## src/rtl/sdfm_pkg.sv

```systemverilog
// Shared definitions for the two-channel sigma-delta read scheduler:
// FSM encoding, channel count, default word width and channel decode helper.
package sdfm_pkg;

    localparam int NUM_CH     = 2;
    localparam int DW_DEFAULT = 32;
    localparam int CNT_W      = 8;

    typedef enum logic [1:0] {
        IDLE = 2'd0,
        RD   = 2'd1,
        CAP  = 2'd2,
        OUT  = 2'd3
    } state_t;

    function automatic logic [NUM_CH-1:0] ch_onehot(input logic ch);
        return ch ? 2'b10 : 2'b01;
    endfunction

endpackage

```

## src/rtl/sdfm_wait_cnt.sv

```systemverilog
// Per-channel wait counter with a sticky starvation flag. The counter runs while
// the channel requests without being served and saturates at WAIT_MAX.
module sdfm_wait_cnt
    import sdfm_pkg::*;
#(
    parameter int WAIT_MAX = 255
) (
    input  logic clk,
    input  logic rst_n,
    input  logic req,
    input  logic active,
    input  logic grant,
    input  logic stat_clr,
    output logic starve
);

    localparam logic [CNT_W-1:0] MAX = CNT_W'(WAIT_MAX);

    logic [CNT_W-1:0] cnt_q, cnt_d;
    logic             starve_q, starve_d;
    logic             set;

    always_comb begin
        cnt_d = cnt_q;
        set   = 1'b0;
        if (!req || grant) begin
            cnt_d = '0;
        end else if (!active) begin
            cnt_d = (cnt_q >= MAX) ? MAX : cnt_q + 1'b1;
            // Holds every cycle the channel keeps waiting at saturation, so a clear loses.
            set   = (cnt_d == MAX);
        end
        starve_d = set | (starve_q & ~stat_clr);
    end

    always_ff @(posedge clk) begin
        if (!rst_n) begin
            cnt_q    <= '0;
            starve_q <= 1'b0;
        end else begin
            cnt_q    <= cnt_d;
            starve_q <= starve_d;
        end
    end

    assign starve = starve_q;

endmodule

```

## src/rtl/sdfm_rd_sched.sv

```systemverilog
// Two-channel read scheduler: round-robin arbiter plus IDLE/RD/CAP/OUT FSM that
// strobes the granted channel FIFO, captures its word and holds it for the consumer.
module sdfm_rd_sched
    import sdfm_pkg::*;
#(
    parameter int DW       = DW_DEFAULT,
    parameter int WAIT_MAX = 255
) (
    input  logic                 SYSCLK,
    input  logic                 SYSRSTn,
    input  logic                 en,
    input  logic [NUM_CH-1:0]    req,
    input  logic [NUM_CH*DW-1:0] ch_data,
    output logic [NUM_CH-1:0]    fifo_rd,
    output logic [DW-1:0]        out_data,
    output logic                 out_ch,
    output logic                 out_valid,
    input  logic                 out_ready,
    output logic [NUM_CH-1:0]    starve,
    input  logic [NUM_CH-1:0]    stat_clr,
    output logic                 busy
);

    state_t              state_q, state_d;
    logic                grant_q, grant_d;
    logic                last_q, last_d;
    logic [NUM_CH-1:0]   fifo_rd_q, fifo_rd_d;
    logic [DW-1:0]       out_data_q, out_data_d;
    logic                out_ch_q, out_ch_d;
    logic                out_valid_q, out_valid_d;
    logic                busy_q, busy_d;
    logic                sel;
    logic                take;

    // On a tie the channel opposite the last-served one wins.
    assign sel = (req == 2'b11) ? ~last_q : req[1];

    always_comb begin
        state_d     = state_q;
        grant_d     = grant_q;
        last_d      = last_q;
        fifo_rd_d   = '0;
        out_data_d  = out_data_q;
        out_ch_d    = out_ch_q;
        out_valid_d = out_valid_q;
        take        = 1'b0;
        case (state_q)
            IDLE: begin
                if (en && req != '0) begin
                    take      = 1'b1;
                    grant_d   = sel;
                    last_d    = sel;
                    fifo_rd_d = ch_onehot(sel);
                    state_d   = RD;
                end
            end
            RD: state_d = CAP;
            CAP: begin
                out_data_d  = grant_q ? ch_data[2*DW-1:DW] : ch_data[DW-1:0];
                out_ch_d    = grant_q;
                out_valid_d = 1'b1;
                state_d     = OUT;
            end
            OUT: begin
                if (out_ready) begin
                    out_valid_d = 1'b0;
                    state_d     = IDLE;
                end
            end
            default: state_d = IDLE;
        endcase
        busy_d = (state_d != IDLE);
    end

    always_ff @(posedge SYSCLK) begin
        if (!SYSRSTn) begin
            state_q     <= IDLE;
            grant_q     <= 1'b0;
            last_q      <= 1'b1;
            fifo_rd_q   <= '0;
            out_data_q  <= '0;
            out_ch_q    <= 1'b0;
            out_valid_q <= 1'b0;
            busy_q      <= 1'b0;
        end else begin
            state_q     <= state_d;
            grant_q     <= grant_d;
            last_q      <= last_d;
            fifo_rd_q   <= fifo_rd_d;
            out_data_q  <= out_data_d;
            out_ch_q    <= out_ch_d;
            out_valid_q <= out_valid_d;
            busy_q      <= busy_d;
        end
    end

    for (genvar i = 0; i < NUM_CH; i++) begin : g_wait
        sdfm_wait_cnt #(.WAIT_MAX(WAIT_MAX)) u_wait (
            .clk      (SYSCLK),
            .rst_n    (SYSRSTn),
            .req      (req[i]),
            .active   ((state_q != IDLE) && (grant_q == 1'(i))),
            .grant    (take && (sel == 1'(i))),
            .stat_clr (stat_clr[i]),
            .starve   (starve[i])
        );
    end

    assign fifo_rd   = fifo_rd_q;
    assign out_data  = out_data_q;
    assign out_ch    = out_ch_q;
    assign out_valid = out_valid_q;
    assign busy      = busy_q;

endmodule

```

## config.mk

```make
export PLATFORM = ihp-sg13g2
export DESIGN_NAME = sdfm_rd_sched
export DESIGN_NICKNAME = d
export VERILOG_FILES = /design/src/rtl/sdfm_pkg.sv /design/src/rtl/sdfm_wait_cnt.sv /design/src/rtl/sdfm_rd_sched.sv
export SDC_FILE = /design/constraint.sdc
export NUM_CORES = 1
export LEC_CHECK = 0
export CAP_MARGIN = 20
export CORE_ASPECT_RATIO = 1.4
export CORE_MARGIN = 30
export CORE_UTILIZATION = 25
export DETAILED_ROUTE_END_ITERATION = 8
export DONT_BUFFER_PORTS = 1
export GPL_TIMING_DRIVEN = 1
export SLEW_MARGIN = 5
export SYNTH_ARGS = -nofsm -noshare
export SYNTH_HDL_FRONTEND = slang
export SYNTH_SLANG_ARGS = --single-unit
export TNS_END_PERCENT = 5
```

## constraint.sdc

```tcl
create_clock -name SYSCLK -period 1.4 [get_ports SYSCLK]
set_input_delay 0 -clock SYSCLK [delete_from_list [all_inputs] [get_ports SYSCLK]]
set_output_delay 0 -clock SYSCLK [all_outputs]
set_load 0.03 [all_outputs]
```

**After elaboration in Yosys (flattened, before gate mapping)**

Index checks and enable logic that the tools add are counted.

- Muxes and demuxes: 16
- Add/subtract/negate cells: 2
- Bitwise gates (word level): 10
- Reduce and logical (&&, ||, !) cells: 19
- Equal/unequal tests: 7
- Order comparisons: 2

Operators by type and width:

| operator | count |
|---|---|
| $mux 32 | 1 |
| $add 8x1->8 const B | 2 |
| $eq 8x8->1 const B | 2 |
| $ge 8x8->1 const B | 2 |
| $mux 8 | 2 |
| $mux 1 | 8 |
| $pmux 2 s4 | 1 |
| $reduce_bool 2->1 | 4 |
| $eq 2x2->1 const B | 3 |
| $mux 2 | 3 |
| $not 1->1 | 6 |
| $logic_and 1x1->1 | 5 |
| $reduce_and 2->1 | 2 |
| $reduce_or 2->1 | 2 |
| $reduce_and 3->1 | 1 |
| $and 1x1->1 | 2 |
| $eq 2x1->1 const B | 1 |
| $logic_not 1->1 | 2 |
| $logic_not 2->1 | 1 |
| $logic_or 1x1->1 | 2 |
| $ne 2x2->1 const B | 1 |
| $or 1x1->1 | 2 |
| $pmux 1 s2 | 1 |

- Register bits after elaboration: 59
- Output and inout bits: 39

**Depth between registers and ports, before layout**

Gate-level depths: netlist of run 1.

- Depth in word-level cells: 8
- Mapped depth: 5

**Hierarchy**

A second synthesis of run 1 with hierarchy kept.

- Cell total of the unflattened synthesis: 323
- Area, all modules: 5659.1 um^2

Modules (own cells, without submodules):

| module | times used | cells each | area each (um^2) |
|---|---|---|---|
| sdfm_rd_sched | 1 | 217 | 3924.5 |
| sdfm_wait_cnt | 2 | 53 | 867.3 |

**Worst setup path after synthesis of run 1**

OpenSTA, ideal clock, no wires.

- Kind: flip-flop to flip-flop
- Start: register state_q[1]
- End: register g_wait[1].u_wait.cnt_q[6]
- Setup time: 0.130 ns
- Slack: 0.470 ns
- Path buffers: 0
- Cell stages (with the launch flop): 5
- Clock period less this slack: 0.930 ns
- Data required time: 1.270 ns
- Arrival: 0.800 ns
- Cell sequence: dfrbpq_1 o21ai_1 and4_1 a21oi_1 nor3_1

- Cells in the longest elaborated chain, start to end: 5

RTL lines:

| item | RTL line | text |
|---|---|---|
| from (decl) | sdfm_rd_sched.sv:24 | `state_t state_q, state_d;` |
| from (signal assigned) | sdfm_rd_sched.sv:86 | `state_q <= state_d;` |
| $logic_not 2->1 | sdfm_rd_sched.sv:47 | `case (state_q)` |
| $mux 1 | sdfm_rd_sched.sv:47 |  |
| $logic_and 1x1->1 | sdfm_rd_sched.sv:103 | `.grant (take && (sel == 1'(i))),` |
| $logic_or 1x1->1 | sdfm_wait_cnt.sv:26 | `if (!req \|\| grant) begin` |
| $reduce_or 2->1 (no source line) | -- |  |
| to (signal assigned) | sdfm_wait_cnt.sv:41 | `cnt_q <= cnt_d;` |
| to (decl) | sdfm_wait_cnt.sv:19 | `logic [CNT_W-1:0] cnt_q, cnt_d;` |

Parallel ways exist; a longest one is shown, timed or not.
A chain may end at the register's enable or synchronous reset.

**Worst setup path in the final report of run 1**

- Start: register state_q[1]
- End: register g_wait[1].u_wait.starve_q

- Cells in the longest elaborated chain, start to end: 6

RTL lines:

| item | RTL line | text |
|---|---|---|
| $logic_not 2->1 | sdfm_rd_sched.sv:47 |  |
| $mux 1 | sdfm_rd_sched.sv:47 |  |
| $logic_and 1x1->1 | sdfm_rd_sched.sv:103 |  |
| $logic_or 1x1->1 | sdfm_wait_cnt.sv:26 |  |
| $mux 1 * | sdfm_wait_cnt.sv:26 |  |
| $or 1x1->1 * | sdfm_wait_cnt.sv:33 | `starve_d = set \| (starve_q & ~stat_clr);` |
| to (signal assigned) | sdfm_wait_cnt.sv:42 | `starve_q <= starve_d;` |
| to (decl) | sdfm_wait_cnt.sv:20 | `logic starve_q, starve_d;` |

Every way passes the cells marked *; elsewhere a longest branch is shown, timed or not.

==> reports/results.txt, run 1 <==
critical register-to-register path startpoint - state_q[1]$_SDFF_PN0_
via count - 2726
total wirelength of the detailed-routed design - 14800 um
gpl congestion - 0.5614
area share of the largest cell type after synthesis - 52.44%
reg-to-reg endpoint - g_wait[1].u_wait.starve$_SDFF_PN0_
post-detailed-route wirelength per cell - 30.20 um
net total in the final layout - 559
Fin Setup TNS - 0 ns
hold-critical path endpoint - g_wait[0].u_wait.cnt_q[7]$_SDFFE_PP0N_
post-placement setup slack - 0.2478 ns
setup repair bufs after CTS - 0
Final Power - 5298 uW
number of clock sinks - 59
DR pass1 iterations - 4
RSZ-0062 raised after global routing - yes
cell seen most often among critical-path stages - sg13g2_o21ai_1
Area contributors post-synth - sg13g2_dfrbpq_1 (52%), sg13g2_mux2_1 (11%), sg13g2_a21oi_1 (7.7%)
number of H-tree levels - 4
share of synthesized area occupied by flip-flops and latches - 52.44%
number of rows created at floorplan - 46
CP max stage delay - 0.38 ns
die area - 43720 um2
most common library cell in the layout ignoring fill and taps - sg13g2_dlygate4sd3_1
count of cells along the worst hold path - 3
Register-to-Register Setup Slack - 0.10 ns
standard cell core area - 21700 um2
number of buffers added by the clock tree synthesis step - 17
number of max-cap violations - 0
overall fraction of global-route tracks in use - 4.638%
maximum number of pins on one net before global-route repair - 17
maximum achievable frequency - 769.3 MHz
kind of end point of the critical path - register
Remaining DRCs - 0
Well-Tap Cells - 0
Synth Area per Inst - 16.81 um2
Fin Clk Skew - 0.01592 ns
most frequent cells in the layout - sg13g2_dlygate4sd3_1 (75), sg13g2_dfrbpq_1 (59), sg13g2_tiehi (59)
vias per std cell - 5.563
overflow left after global routing - 0
Mapped Area - 5512 um2
critical path fanouts, max - 7
remaining max-slew budget at the tightest pin - 87.31%
initial standard-cell utilization of the core - 25.40%
result of the run - complete, but fails checks
Clock Latency Late Sink - 0.30 ns
r2r worst-path depth - 4
master of the slowest instance on the critical path - sg13g2_dlygate4sd3_1
count of warnings emitted by yosys - 1
Crit. Startpoint - state_q[1]$_SDFF_PN0_
number of violations reported at the end of detailed-routing iteration 0 - 192
violations in the final reports - max-fanout violations
final worst slack - 0.1001 ns
required time of the worst setup path - 1.58 ns
fill cell total of the finished layout - 1358
P_leak - 0.9132 uW
Diodes inserted - 0
CTS Root Buffer Type - sg13g2_buf_8
proportion of layout cells with a drive suffix above 1 - 4.490%
TritonCTS clock tree - built
floorplan die width - 185.5 um
count of final setup violators - 0
number of instances in the synthesized netlist - 328
library cell occupying the most area in the post-synthesis netlist - sg13g2_dfrbpq_1
count of unique library cells instantiated by Yosys - 23
max-slew violation count - 0
vias in the first global route - 2751
crit start category - register
peak supply drop - 6.909 mV
Cell Pwr Density - 663.5 nW/um2
maximum number of buffers from clock root to sink - 2
detailed-placement wirelength estimate - 10790 um
die outline height - 235.7 um
share of the clock period used by the worst path - 92.85%
I/O pin count - 111
arrival time at the worst endpoint - 1.48 ns
register bit count reported by yosys - 59
buffers added on ports - 0
ordered list of cells on the worst path - o21ai_1 > nand4_1 > o21ai_1 > dlygate4sd3_1
final hold violations - 0
Least-Margin Pin Slew - 0.3182 ns
Worst Hold Slack - 0.02029 ns
HP Start - en
Antenna Nets Post-Route - 0
Min Clock Period, post-route - 1.300 ns
pins over their fanout limit - 1
global-route wire length before repair - 21380 um
Reg clk slew, reported paths - 0.03 ns
area overhead of the layout relative to synthesis - 44.86%
Worst Setup Path Type - register to register
worst min path class - input pin to register
initial antenna violation count - 0
[cells in the mapped netlist]
cell type / count
sg13g2_dfrbpq_1: 59
sg13g2_a21oi_1: 47
sg13g2_nand2_1: 46
sg13g2_nand2b_1: 38
sg13g2_mux2_1: 32
sg13g2_nor3_1: 17
sg13g2_nor2_1: 15
sg13g2_buf_1: 12
sg13g2_inv_1: 10
sg13g2_nand3_1: 10
sg13g2_and2_1: 9
sg13g2_o21ai_1: 8
sg13g2_and4_1: 5
sg13g2_buf_2: 5
sg13g2_nand4_1: 3
sg13g2_nor2b_1: 3
sg13g2_a221oi_1: 2
sg13g2_nand3b_1: 2
sg13g2_and3_1: 1
sg13g2_buf_4: 1
sg13g2_nor4_1: 1
sg13g2_or2_1: 1
sg13g2_tiehi: 1
[cells by family after synthesis]
family	Yosys count	synth area share [%]
flops	59	52.44
mux	32	10.53
other cells	1	0.1317
simple gates	151	23.67
compound gates	57	9.579
buf+inv	28	3.654
[per-layer routing]
metal | wire, um | GRT usage (%)
Metal5 | 0 | 0
Metal4 | 334 | 0
Metal3 | 5800 | 6.242
Metal2 | 8664 | 13.04
[how the worst max path moves through the flow]
| stage | to | slack (ns) |
|---|---|---|
| 2_1_floorplan | g_wait[1].u_wait.cnt_q[6]$_SDFFE_PP0N_ | 0.47 |
| 3_3_place_gp | out_data[31]$_SDFFE_PN0P_ | 0.26 |
| 3_5_place_dp | out_data[19]$_SDFFE_PN0P_ | 0.25 |
| 4_1_cts | grant_q$_SDFFE_PN0P_ | 0.09 |
| 5_1_grt | g_wait[1].u_wait.starve$_SDFF_PN0_ | -0.02 |
| 6_report | g_wait[1].u_wait.starve$_SDFF_PN0_ | 0.10 |
[sequential cells by signal, indices dropped and copies added (netlist names)]
register and count:
out_ch 1, last_q 1, out_data 32, fifo_rd 2
g_wait.u_wait.cnt_q 16, out_valid 1, busy 1, state_q 2
g_wait.u_wait.starve 2, grant_q 1
[report_power, final]
group	internal [uW]	total [uW]	switching (uW)
Clock	1720	2380	667
Sequential	2390	2490	107
Combinational	251	422	171
Total	4350	5300	944
[cell type report]
cell class | instances | area, um2 | area share (%)
flip-flops and latches | 59 | 2890 | 36.20
multi-input cells | 240 | 2417 | 30.27
repair buffers | 100 | 1419 | 17.77
clock buffers | 17 | 749.3 | 9.384
tie cells | 59 | 428.2 | 5.362
inverters | 10 | 54.43 | 0.6817
clock inverters | 5 | 27.22 | 0.3408
[metrics by stage]
step	std cells	util, %	area (um2)
after floorplan	386	-	5933
after global placement	393	27.56	5980
after detailed placement	393	27.56	5980
after CTS	490	36.78	7982
after global routing	490	36.80	7985
final	490	36.80	7985
[repair_timing]
action                                 CTS  global route
endpoints found under the hold margin   51             0
hold buffers                            75             0
resized for setup                        0             1
setup endpoints to repair                0             3
[critical path: cells and delay by family (launching register included)]
kind | cells | cell delay [ns]
buf+inv | 1 | 0.38
compound gates | 2 | 0.37
flops | 1 | 0.23
simple gates | 1 | 0.20
Power figures use the tool's default switching activity.
==> run 2, diff against run 1 <==
==> constraint.sdc (replaced) <==
create_clock -name SYSCLK -period 1.1 [get_ports SYSCLK]
set_input_delay 0 -clock SYSCLK [delete_from_list [all_inputs] [get_ports SYSCLK]]
set_output_delay 0 -clock SYSCLK [all_outputs]
set_load 0.03 [all_outputs]
==> run 2 against run 1 <==
Compared with the run above:
- the run still ends with max-fanout violations unresolved
- maximum frequency grew 26%
- setup slack worse by 0.035 ns
- clock skew decreased by 0.0073 ns
- combinational power grew 29%
- register-to-register slack lost 0.03 ns
- cell count rose by 0.82%
- global-route usage down 0.085 points
- cell area increased by 0.11%
- count of clock-buffer cells in the layout unchanged
- critical path depth did not move
- via count rose by 3.0%
- critical path type unchanged
- largest power group unchanged
- highest routed layer unchanged
==> reports/results.txt, run 2 (synthesized netlist as in run 1, its figures left out) <==
Min Clock Period, post-route - 1.035 ns (-0.2653 ns)
Antenna Nets Post-Route - 0 (unchanged)
Least-Margin Pin Slew - 0.2565 ns (-0.06170 ns)
final hold violations - 0 (unchanged)
vias in the first global route - 2761 (+0.36%)
peak supply drop - 13.55 mV (+96%)
share of the clock period used by the worst path - 94.05% (+1.2 points)
fill cell total of the finished layout - 1356 (-0.15%)
power dissipated by switching net loads - 1190 uW (+26%)
overflow left after global routing - 0 (unchanged)
kind of end point of the critical path - register
sequential group share of total power - 47.1% (about the same)
Cell Pwr Density - 841.6 nW/um2 (+27%)
vias per std cell - 5.682 (+2.1%)
number of H-tree levels - 4 (unchanged)
I/O pin count - 111 (unchanged)
standard cell core area - 21700 um2 (unchanged)
worst min path class - input pin to register
buffers added on ports - 0 (unchanged)
floorplan die width - 185.5 um (unchanged)
overall fraction of global-route tracks in use - 4.553% (-0.085 points)
number of rows created at floorplan - 46 (unchanged)
arrival time at the worst endpoint - 1.20 ns (-0.28 ns)
gpl congestion - 0.5697 (+1.5%)
max-slew violation count - 0 (unchanged)
maximum achievable frequency - 966.6 MHz (+26%)
result of the run - complete, but fails checks
TritonCTS clock tree - built
count of final setup violators - 0 (unchanged)
Net Sw Frac - 17.69% (-0.13 points)
most common library cell in the layout ignoring fill and taps - sg13g2_dlygate4sd3_1
clock share of power - 44.8% (-0.2 points)
final core utilization - 36.84% (+0.042 points)
CTS Root Buffer Type - sg13g2_buf_8
P_leak - 0.9165 uW (+0.36%)
area overhead of the layout relative to synthesis - 45.03%
number of violations reported at the end of detailed-routing iteration 0 - 215 (+12%)
detailed-placement wirelength estimate - 10670 um (-1.1%)
Well-Tap Cells - 0 (unchanged)
net total in the final layout - 563 (+0.72%)
post-placement setup slack - -0.06440 ns (-0.3122 ns)
Clock Latency Late Sink - 0.29 ns (about the same)
Worst Hold Slack - 0.2095 ns (+0.1892 ns)
total wirelength of the detailed-routed design - 14640 um (-1.0%)
Worst Setup Path Type - register to register
RSZ-0062 raised after global routing - yes
via count - 2807 (+3.0%)
die outline height - 235.7 um (unchanged)
die area - 43720 um2 (unchanged)
max reg flops - 32 (unchanged)
Combinational Power Share - 8.1% (about the same)
proportion of layout cells with a drive suffix above 1 - 6.073% (+1.6 points)
maximum number of buffers from clock root to sink - 2 (unchanged)
number of buffers added by the clock tree synthesis step - 17 (unchanged)
initial antenna violation count - 0 (unchanged)
remaining max-slew budget at the tightest pin - 89.77% (+2.5 points)
most frequent cells in the layout - sg13g2_dlygate4sd3_1 (71), sg13g2_dfrbpq_1 (59), sg13g2_tiehi (59)
violations in the final reports - max-fanout violations
critical path fanouts, max - 7 (unchanged)
crit start category - register
total internal power - 5537 uW (+27%)
Reg clk slew, reported paths - 0.03 ns (about the same)
required time of the worst setup path - 1.26 ns (-0.32 ns)
Register-to-Register Setup Slack - 0.07 ns (-0.03 ns)
Fin Clk Skew - 0.008576 ns (-0.007346 ns)
pins over their fanout limit - 1 (unchanged)
Remaining DRCs - 0 (unchanged)
final worst slack - 0.06545 ns (-0.03468 ns)
Diodes inserted - 0 (unchanged)
number of clock sinks - 59 (unchanged)
maximum number of pins on one net before global-route repair - 17 (unchanged)
DR pass1 iterations - 4 (unchanged)
global-route wire length before repair - 21040 um (-1.6%)
initial standard-cell utilization of the core - 25.40% (unchanged)
number of max-cap violations - 0 (unchanged)
post-detailed-route wirelength per cell - 29.64 um (-1.8%)
==> run 2: cell count changes in the layout (fill, tap and decap cells not counted) <==
| cell | before | now |
|---|---|---|
| sg13g2_buf_1 | 21 | 24 |
| sg13g2_buf_4 | 1 | 0 |
| sg13g2_nor2b_1 | 3 | 2 |
| sg13g2_and4_1 | 5 | 4 |
| sg13g2_buf_2 | 3 | 9 |
| sg13g2_nor3_2 | 0 | 1 |
| sg13g2_nor2b_2 | 0 | 1 |
| sg13g2_and4_2 | 0 | 1 |
| sg13g2_dlygate4sd3_1 | 75 | 71 |
| sg13g2_nor3_1 | 17 | 16 |
==> run 2: final cells by class <==
| type | count | area, um2 | area share, % |
|---|---|---|---|
| multi-input cells | 240 | 2429 | 30.39 |
| clock buffers | 17 | 749.3 | 9.374 |
| clock inverters | 5 | 27.22 | 0.3404 |
| repair buffers | 104 | 1415 | 17.70 |
| inverters | 10 | 54.43 | 0.6809 |
| tie cells | 59 | 428.2 | 5.356 |
| flip-flops and latches | 59 | 2890 | 36.16 |
==> run 2: worst max-delay path: stages, from the launching register on <==
cell             delay (ns)
sg13g2_dfrbpq_1        0.22
sg13g2_o21ai_1         0.25
sg13g2_and4_2          0.26
sg13g2_a21oi_1         0.08
sg13g2_nor3_1          0.10
==> run 2: final timing paths <==
path | start | to | cells past startpoint
worst max register to register | state_q[1]$_SDFF_PN0_ | g_wait[1].u_wait.cnt_q[6]$_SDFFE_PP0N_ | 4
worst min-delay path | stat_clr[0] | g_wait[0].u_wait.starve$_SDFF_PN0_ | 3
worst min register to register | g_wait[0].u_wait.cnt_q[7]$_SDFFE_PP0N_ | g_wait[0].u_wait.cnt_q[7]$_SDFFE_PP0N_ | 2
worst max-delay path | state_q[1]$_SDFF_PN0_ | g_wait[1].u_wait.cnt_q[6]$_SDFFE_PP0N_ | 4
==> run 2: through the flow <==
step                power (uW)  cells  setup TNS [ns]  instance area, um2
floorplan                 3453    386               0                5933
global placement          3549    399       -0.001746                6026
detailed placement        3559    400         -0.2294                6033
CTS                       6791    493               0                7972
global route              6956    494       -0.002851                7994
finish                    6728    494               0                7994
==> run 2: per-layer routing <==
metal   wire [um]  global-route usage, %  vias up
Metal3       5556                  5.898       79
Metal1          -                      -     1433
Metal2       8481                  12.86     1295
Metal5          0                      0        -
Metal4        606                 0.2230        0
==> run 2: power by group through the flow <==
stage | registers (uW) | logic [uW] | clock network (uW)
after detailed placement | 3200 | 361 | 0
after CTS | 3170 | 528 | 3090
after global placement | 3190 | 354 | 0
after global routing | 3180 | 591 | 3190
final | 3170 | 543 | 3020
after floorplan | 3160 | 289 | 0
==> run 2: repair_timing <==
action,in CTS,in global routing
hold buffers,71,0
pin swaps,0,3
gates resized for setup,1,4
endpoints found under the hold margin,46,0
setup endpoints to repair,6,11
setup buffers,0,1
==> run 3, diff against run 2 <==
--- a/config.mk
+++ b/config.mk
@@ -9,9 +9,11 @@
 export CORE_ASPECT_RATIO = 1.4
 export CORE_MARGIN = 30
 export CORE_UTILIZATION = 25
+export CTS_BUF_LIST = sg13g2_buf_4
 export DETAILED_ROUTE_END_ITERATION = 8
 export DONT_BUFFER_PORTS = 1
 export GPL_TIMING_DRIVEN = 1
+export SETUP_SLACK_MARGIN = 0.3
 export SLEW_MARGIN = 5
 export SYNTH_ARGS = -nofsm -noshare
 export SYNTH_HDL_FRONTEND = slang
==> run 3 against run 2 <==
Compared with the run above:
- the run ends with negative hold slack, max-fanout violations unresolved
- via count is 0.14% lower
- core utilization shrank 0.79 points
- sequential share of layout area up 1.0 points
- flip-flop and latch count stayed put
- largest cell class unchanged
- largest power group unchanged
==> reports/results.txt, run 3 (synthesized netlist as in run 1, its figures left out) <==
area overhead of the layout relative to synthesis - 41.94%
global-route wire length before repair - 21640 um (+2.8%)
ordered list of cells on the worst path - o21ai_1 > buf_2 > and4_2 > and3_1 > nor3_2
hold-critical path endpoint - fifo_rd[0]$_SDFF_PN0_
final worst slack - 0.1783 ns (+0.1129 ns)
P_leak - 0.9137 uW (-0.31%)
r2r worst-path depth - 5 (+1)
vias per std cell - 5.380 (-5.3%)
critical path fanouts, max - 6 (-1)
overflow left after global routing - 0 (unchanged)
vias in the first global route - 2840 (+2.9%)
Well-Tap Cells - 0 (unchanged)
overall fraction of global-route tracks in use - 4.649% (+0.097 points)
post-detailed-route wirelength per cell - 28.21 um (-4.8%)
routed length on Metal4 - 493 um (-19%)
crit start category - register
initial antenna violation count - 0 (unchanged)
Final Power - 4906 uW (-27%)
maximum number of pins on one net before global-route repair - 17 (unchanged)
count of cells along the worst hold path - 2 (-1)
post-placement setup slack - 0.08126 ns (+0.1457 ns)
Net Sw Frac - 18.82% (+1.1 points)
pins over their fanout limit - 1 (unchanged)
required time of the worst setup path - 1.26 ns (about the same)
CTS Root Buffer Type - sg13g2_buf_4
final hold violations - 9 (+9)
Cell Pwr Density - 627.1 nW/um2 (-25%)
Reg clk slew, reported paths - 0.04 ns (about the same)
count of final setup violators - 0 (unchanged)
violations in the final reports - negative hold slack, max-fanout violations
master of the slowest instance on the critical path - sg13g2_dfrbpq_2
proportion of layout cells with a drive suffix above 1 - 9.981% (+3.9 points)
Worst Setup Path Type - register to register
final standard cell count with taps included and fillers excluded - 521 (+5.5%)
HP Start - en
Fin Clk Skew - 0.005094 ns (-0.003482 ns)
floorplan die width - 185.5 um (unchanged)
remaining max-slew budget at the tightest pin - 91.76% (+2.0 points)
Combinational Power Share - 11.9% (+3.8 points)
standard cell core area - 21700 um2 (unchanged)
Metal3 Wirelength - 5462 um (-1.7%)
CTS Hold Bufs - 70 (-1.4%)
number of max-cap violations - 0 (unchanged)
total internal power - 3982 uW (-28%)
Antenna Nets Post-Route - 0 (unchanged)
kind of end point of the critical path - register
CP max stage delay - 0.21 ns (-0.05 ns)
Least-Margin Pin Slew - 0.2066 ns (-0.04986 ns)
result of the run - complete, but fails checks
Min Clock Period, post-route - 0.9217 ns (-0.1129 ns)
Cell Count Post-Placement - 400 (unchanged)
max reg flops - 32 (unchanged)
RSZ-0062 raised after global routing - yes
most frequent cells in the layout - sg13g2_dlygate4sd3_1 (70), sg13g2_tiehi (59), sg13g2_dfrbpq_1 (50)
buffers added on ports - 0 (unchanged)
number of H-tree levels - 4 (unchanged)
clock share of power - 23.6% (-21 points)
most common library cell in the layout ignoring fill and taps - sg13g2_dlygate4sd3_1
max-slew violation count - 0 (unchanged)
maximum number of buffers from clock root to sink - 2 (unchanged)
power dissipated by switching net loads - 923.5 uW (-22%)
detailed-placement wirelength estimate - 10700 um (+0.25%)
DR pass1 iterations - 4 (unchanged)
Worst Hold Slack - -0.1729 ns (-0.3824 ns)
worst min path class - input pin to register
TritonCTS clock tree - built
Fin Setup TNS - 0 ns (unchanged)
number of rows created at floorplan - 46 (unchanged)
I/O pin count - 111 (unchanged)
arrival time at the worst endpoint - 1.09 ns (-0.11 ns)
number of clock sinks - 59 (unchanged)
share of the clock period used by the worst path - 83.79% (-10 points)
Diodes inserted - 0 (unchanged)
maximum achievable frequency - 1085 MHz (+12%)
routed length on Metal2 - 8740 um (+3.1%)
number of buffers added by the clock tree synthesis step - 17 (unchanged)
reg-to-reg endpoint - g_wait[1].u_wait.cnt_q[5]$_SDFFE_PP0N_
Clock Latency Late Sink - 0.28 ns (about the same)
critical register-to-register path startpoint - state_q[1]$_SDFF_PN0_
initial standard-cell utilization of the core - 25.40% (unchanged)
Register-to-Register Setup Slack - 0.18 ns (+0.11 ns)
die outline height - 235.7 um (unchanged)
net total in the final layout - 581 (+3.2%)
Remaining DRCs - 0 (unchanged)
peak supply drop - 5.429 mV (-60%)
total wirelength of the detailed-routed design - 14700 um (+0.36%)
sequential group share of total power - 64.5% (+17 points)
fill cell total of the finished layout - 1371 (+1.1%)
number of violations reported at the end of detailed-routing iteration 0 - 153 (-29%)
via count - 2803 (-0.14%)
die area - 43720 um2 (unchanged)
gpl congestion - 0.5632 (-1.1%)
## run 3: worst max path at each step
stage                                            from                                endpoint  slack, ns  cells after the start
6_report                        state_q[1]$_SDFF_PN0_  g_wait[1].u_wait.cnt_q[5]$_SDFFE_PP0N_       0.18                      5
5_1_grt                         state_q[1]$_SDFF_PN0_  g_wait[1].u_wait.cnt_q[5]$_SDFFE_PP0N_       0.13                      5
4_1_cts                         state_q[0]$_SDFF_PN0_  g_wait[1].u_wait.cnt_q[5]$_SDFFE_PP0N_       0.21                      5
3_5_place_dp                    state_q[1]$_SDFF_PN0_  g_wait[0].u_wait.cnt_q[6]$_SDFFE_PP0N_       0.08                      4
3_3_place_gp   g_wait[1].u_wait.cnt_q[7]$_SDFFE_PP0N_  g_wait[1].u_wait.cnt_q[2]$_SDFFE_PP0N_       0.12                      4
2_1_floorplan                   state_q[1]$_SDFF_PN0_  g_wait[1].u_wait.cnt_q[5]$_SDFFE_PP0N_       0.20                      4
## run 3: per-stage QoR
| stage | util (%) | hold slack, ns | area (um2) |
|---|---|---|---|
| 6_report | 36.05 | -0.1729 | 7824 |
| 3_3_place_gp | 28.08 | 0.07559 | 6093 |
| 5_1_grt | 36.05 | -0.2121 | 7824 |
| 2_1_floorplan | - | 0.06536 | 5948 |
| 3_5_place_dp | 28.08 | 0.07518 | 6093 |
| 4_1_cts | 35.83 | -0.1945 | 7775 |
## run 3: critical path: cells and delay by family, from the launching register on
kind                   cells  cell delay, ns
AO/OA/AOI/OAI              1            0.10
flip-flops                 1            0.21
buffers and inverters      1            0.12
AND/OR/NAND/NOR            3            0.37
## run 3: timing repair
item                                    CTS  global route
setup buffers                            16             4
gates resized for setup                  25             5
endpoints found under the setup margin   57            57
hold endpoints to repair                 56             9
pin swaps                                 9             6
## run 3: per-layer routing
| layer | GRT usage [%] | share of wire, % | vias to the layer above |
|---|---|---|---|
| Metal3 | 6.347 | 37 | 54 |
| Metal4 | 0.1622 | 3.4 | 0 |
| Metal1 | - | - | 1484 |
| Metal2 | 12.79 | 59 | 1265 |
| Metal5 | 0 | 0 | - |
## run 3: power groups by stage
stage	Combinational, uW	Clock [uW]	Sequential [uW]
final	584	1160	3160
after global routing	637	1310	3170
after CTS	569	1220	3170
after detailed placement	381	0	3200
after global placement	373	0	3200
after floorplan	290	0	3170
## run 3: layout make-up
type                    count  area (um2)  share of cell area [%]
clock buffers              17       246.8                   3.154
clock inverters            14       76.20                  0.9740
inverters                  10       54.43                  0.6957
multi-input cells         240        2459                   31.42
flip-flops and latches     59        2907                   37.15
tie cells                  59       428.2                   5.473
repair buffers            122        1653                   21.13
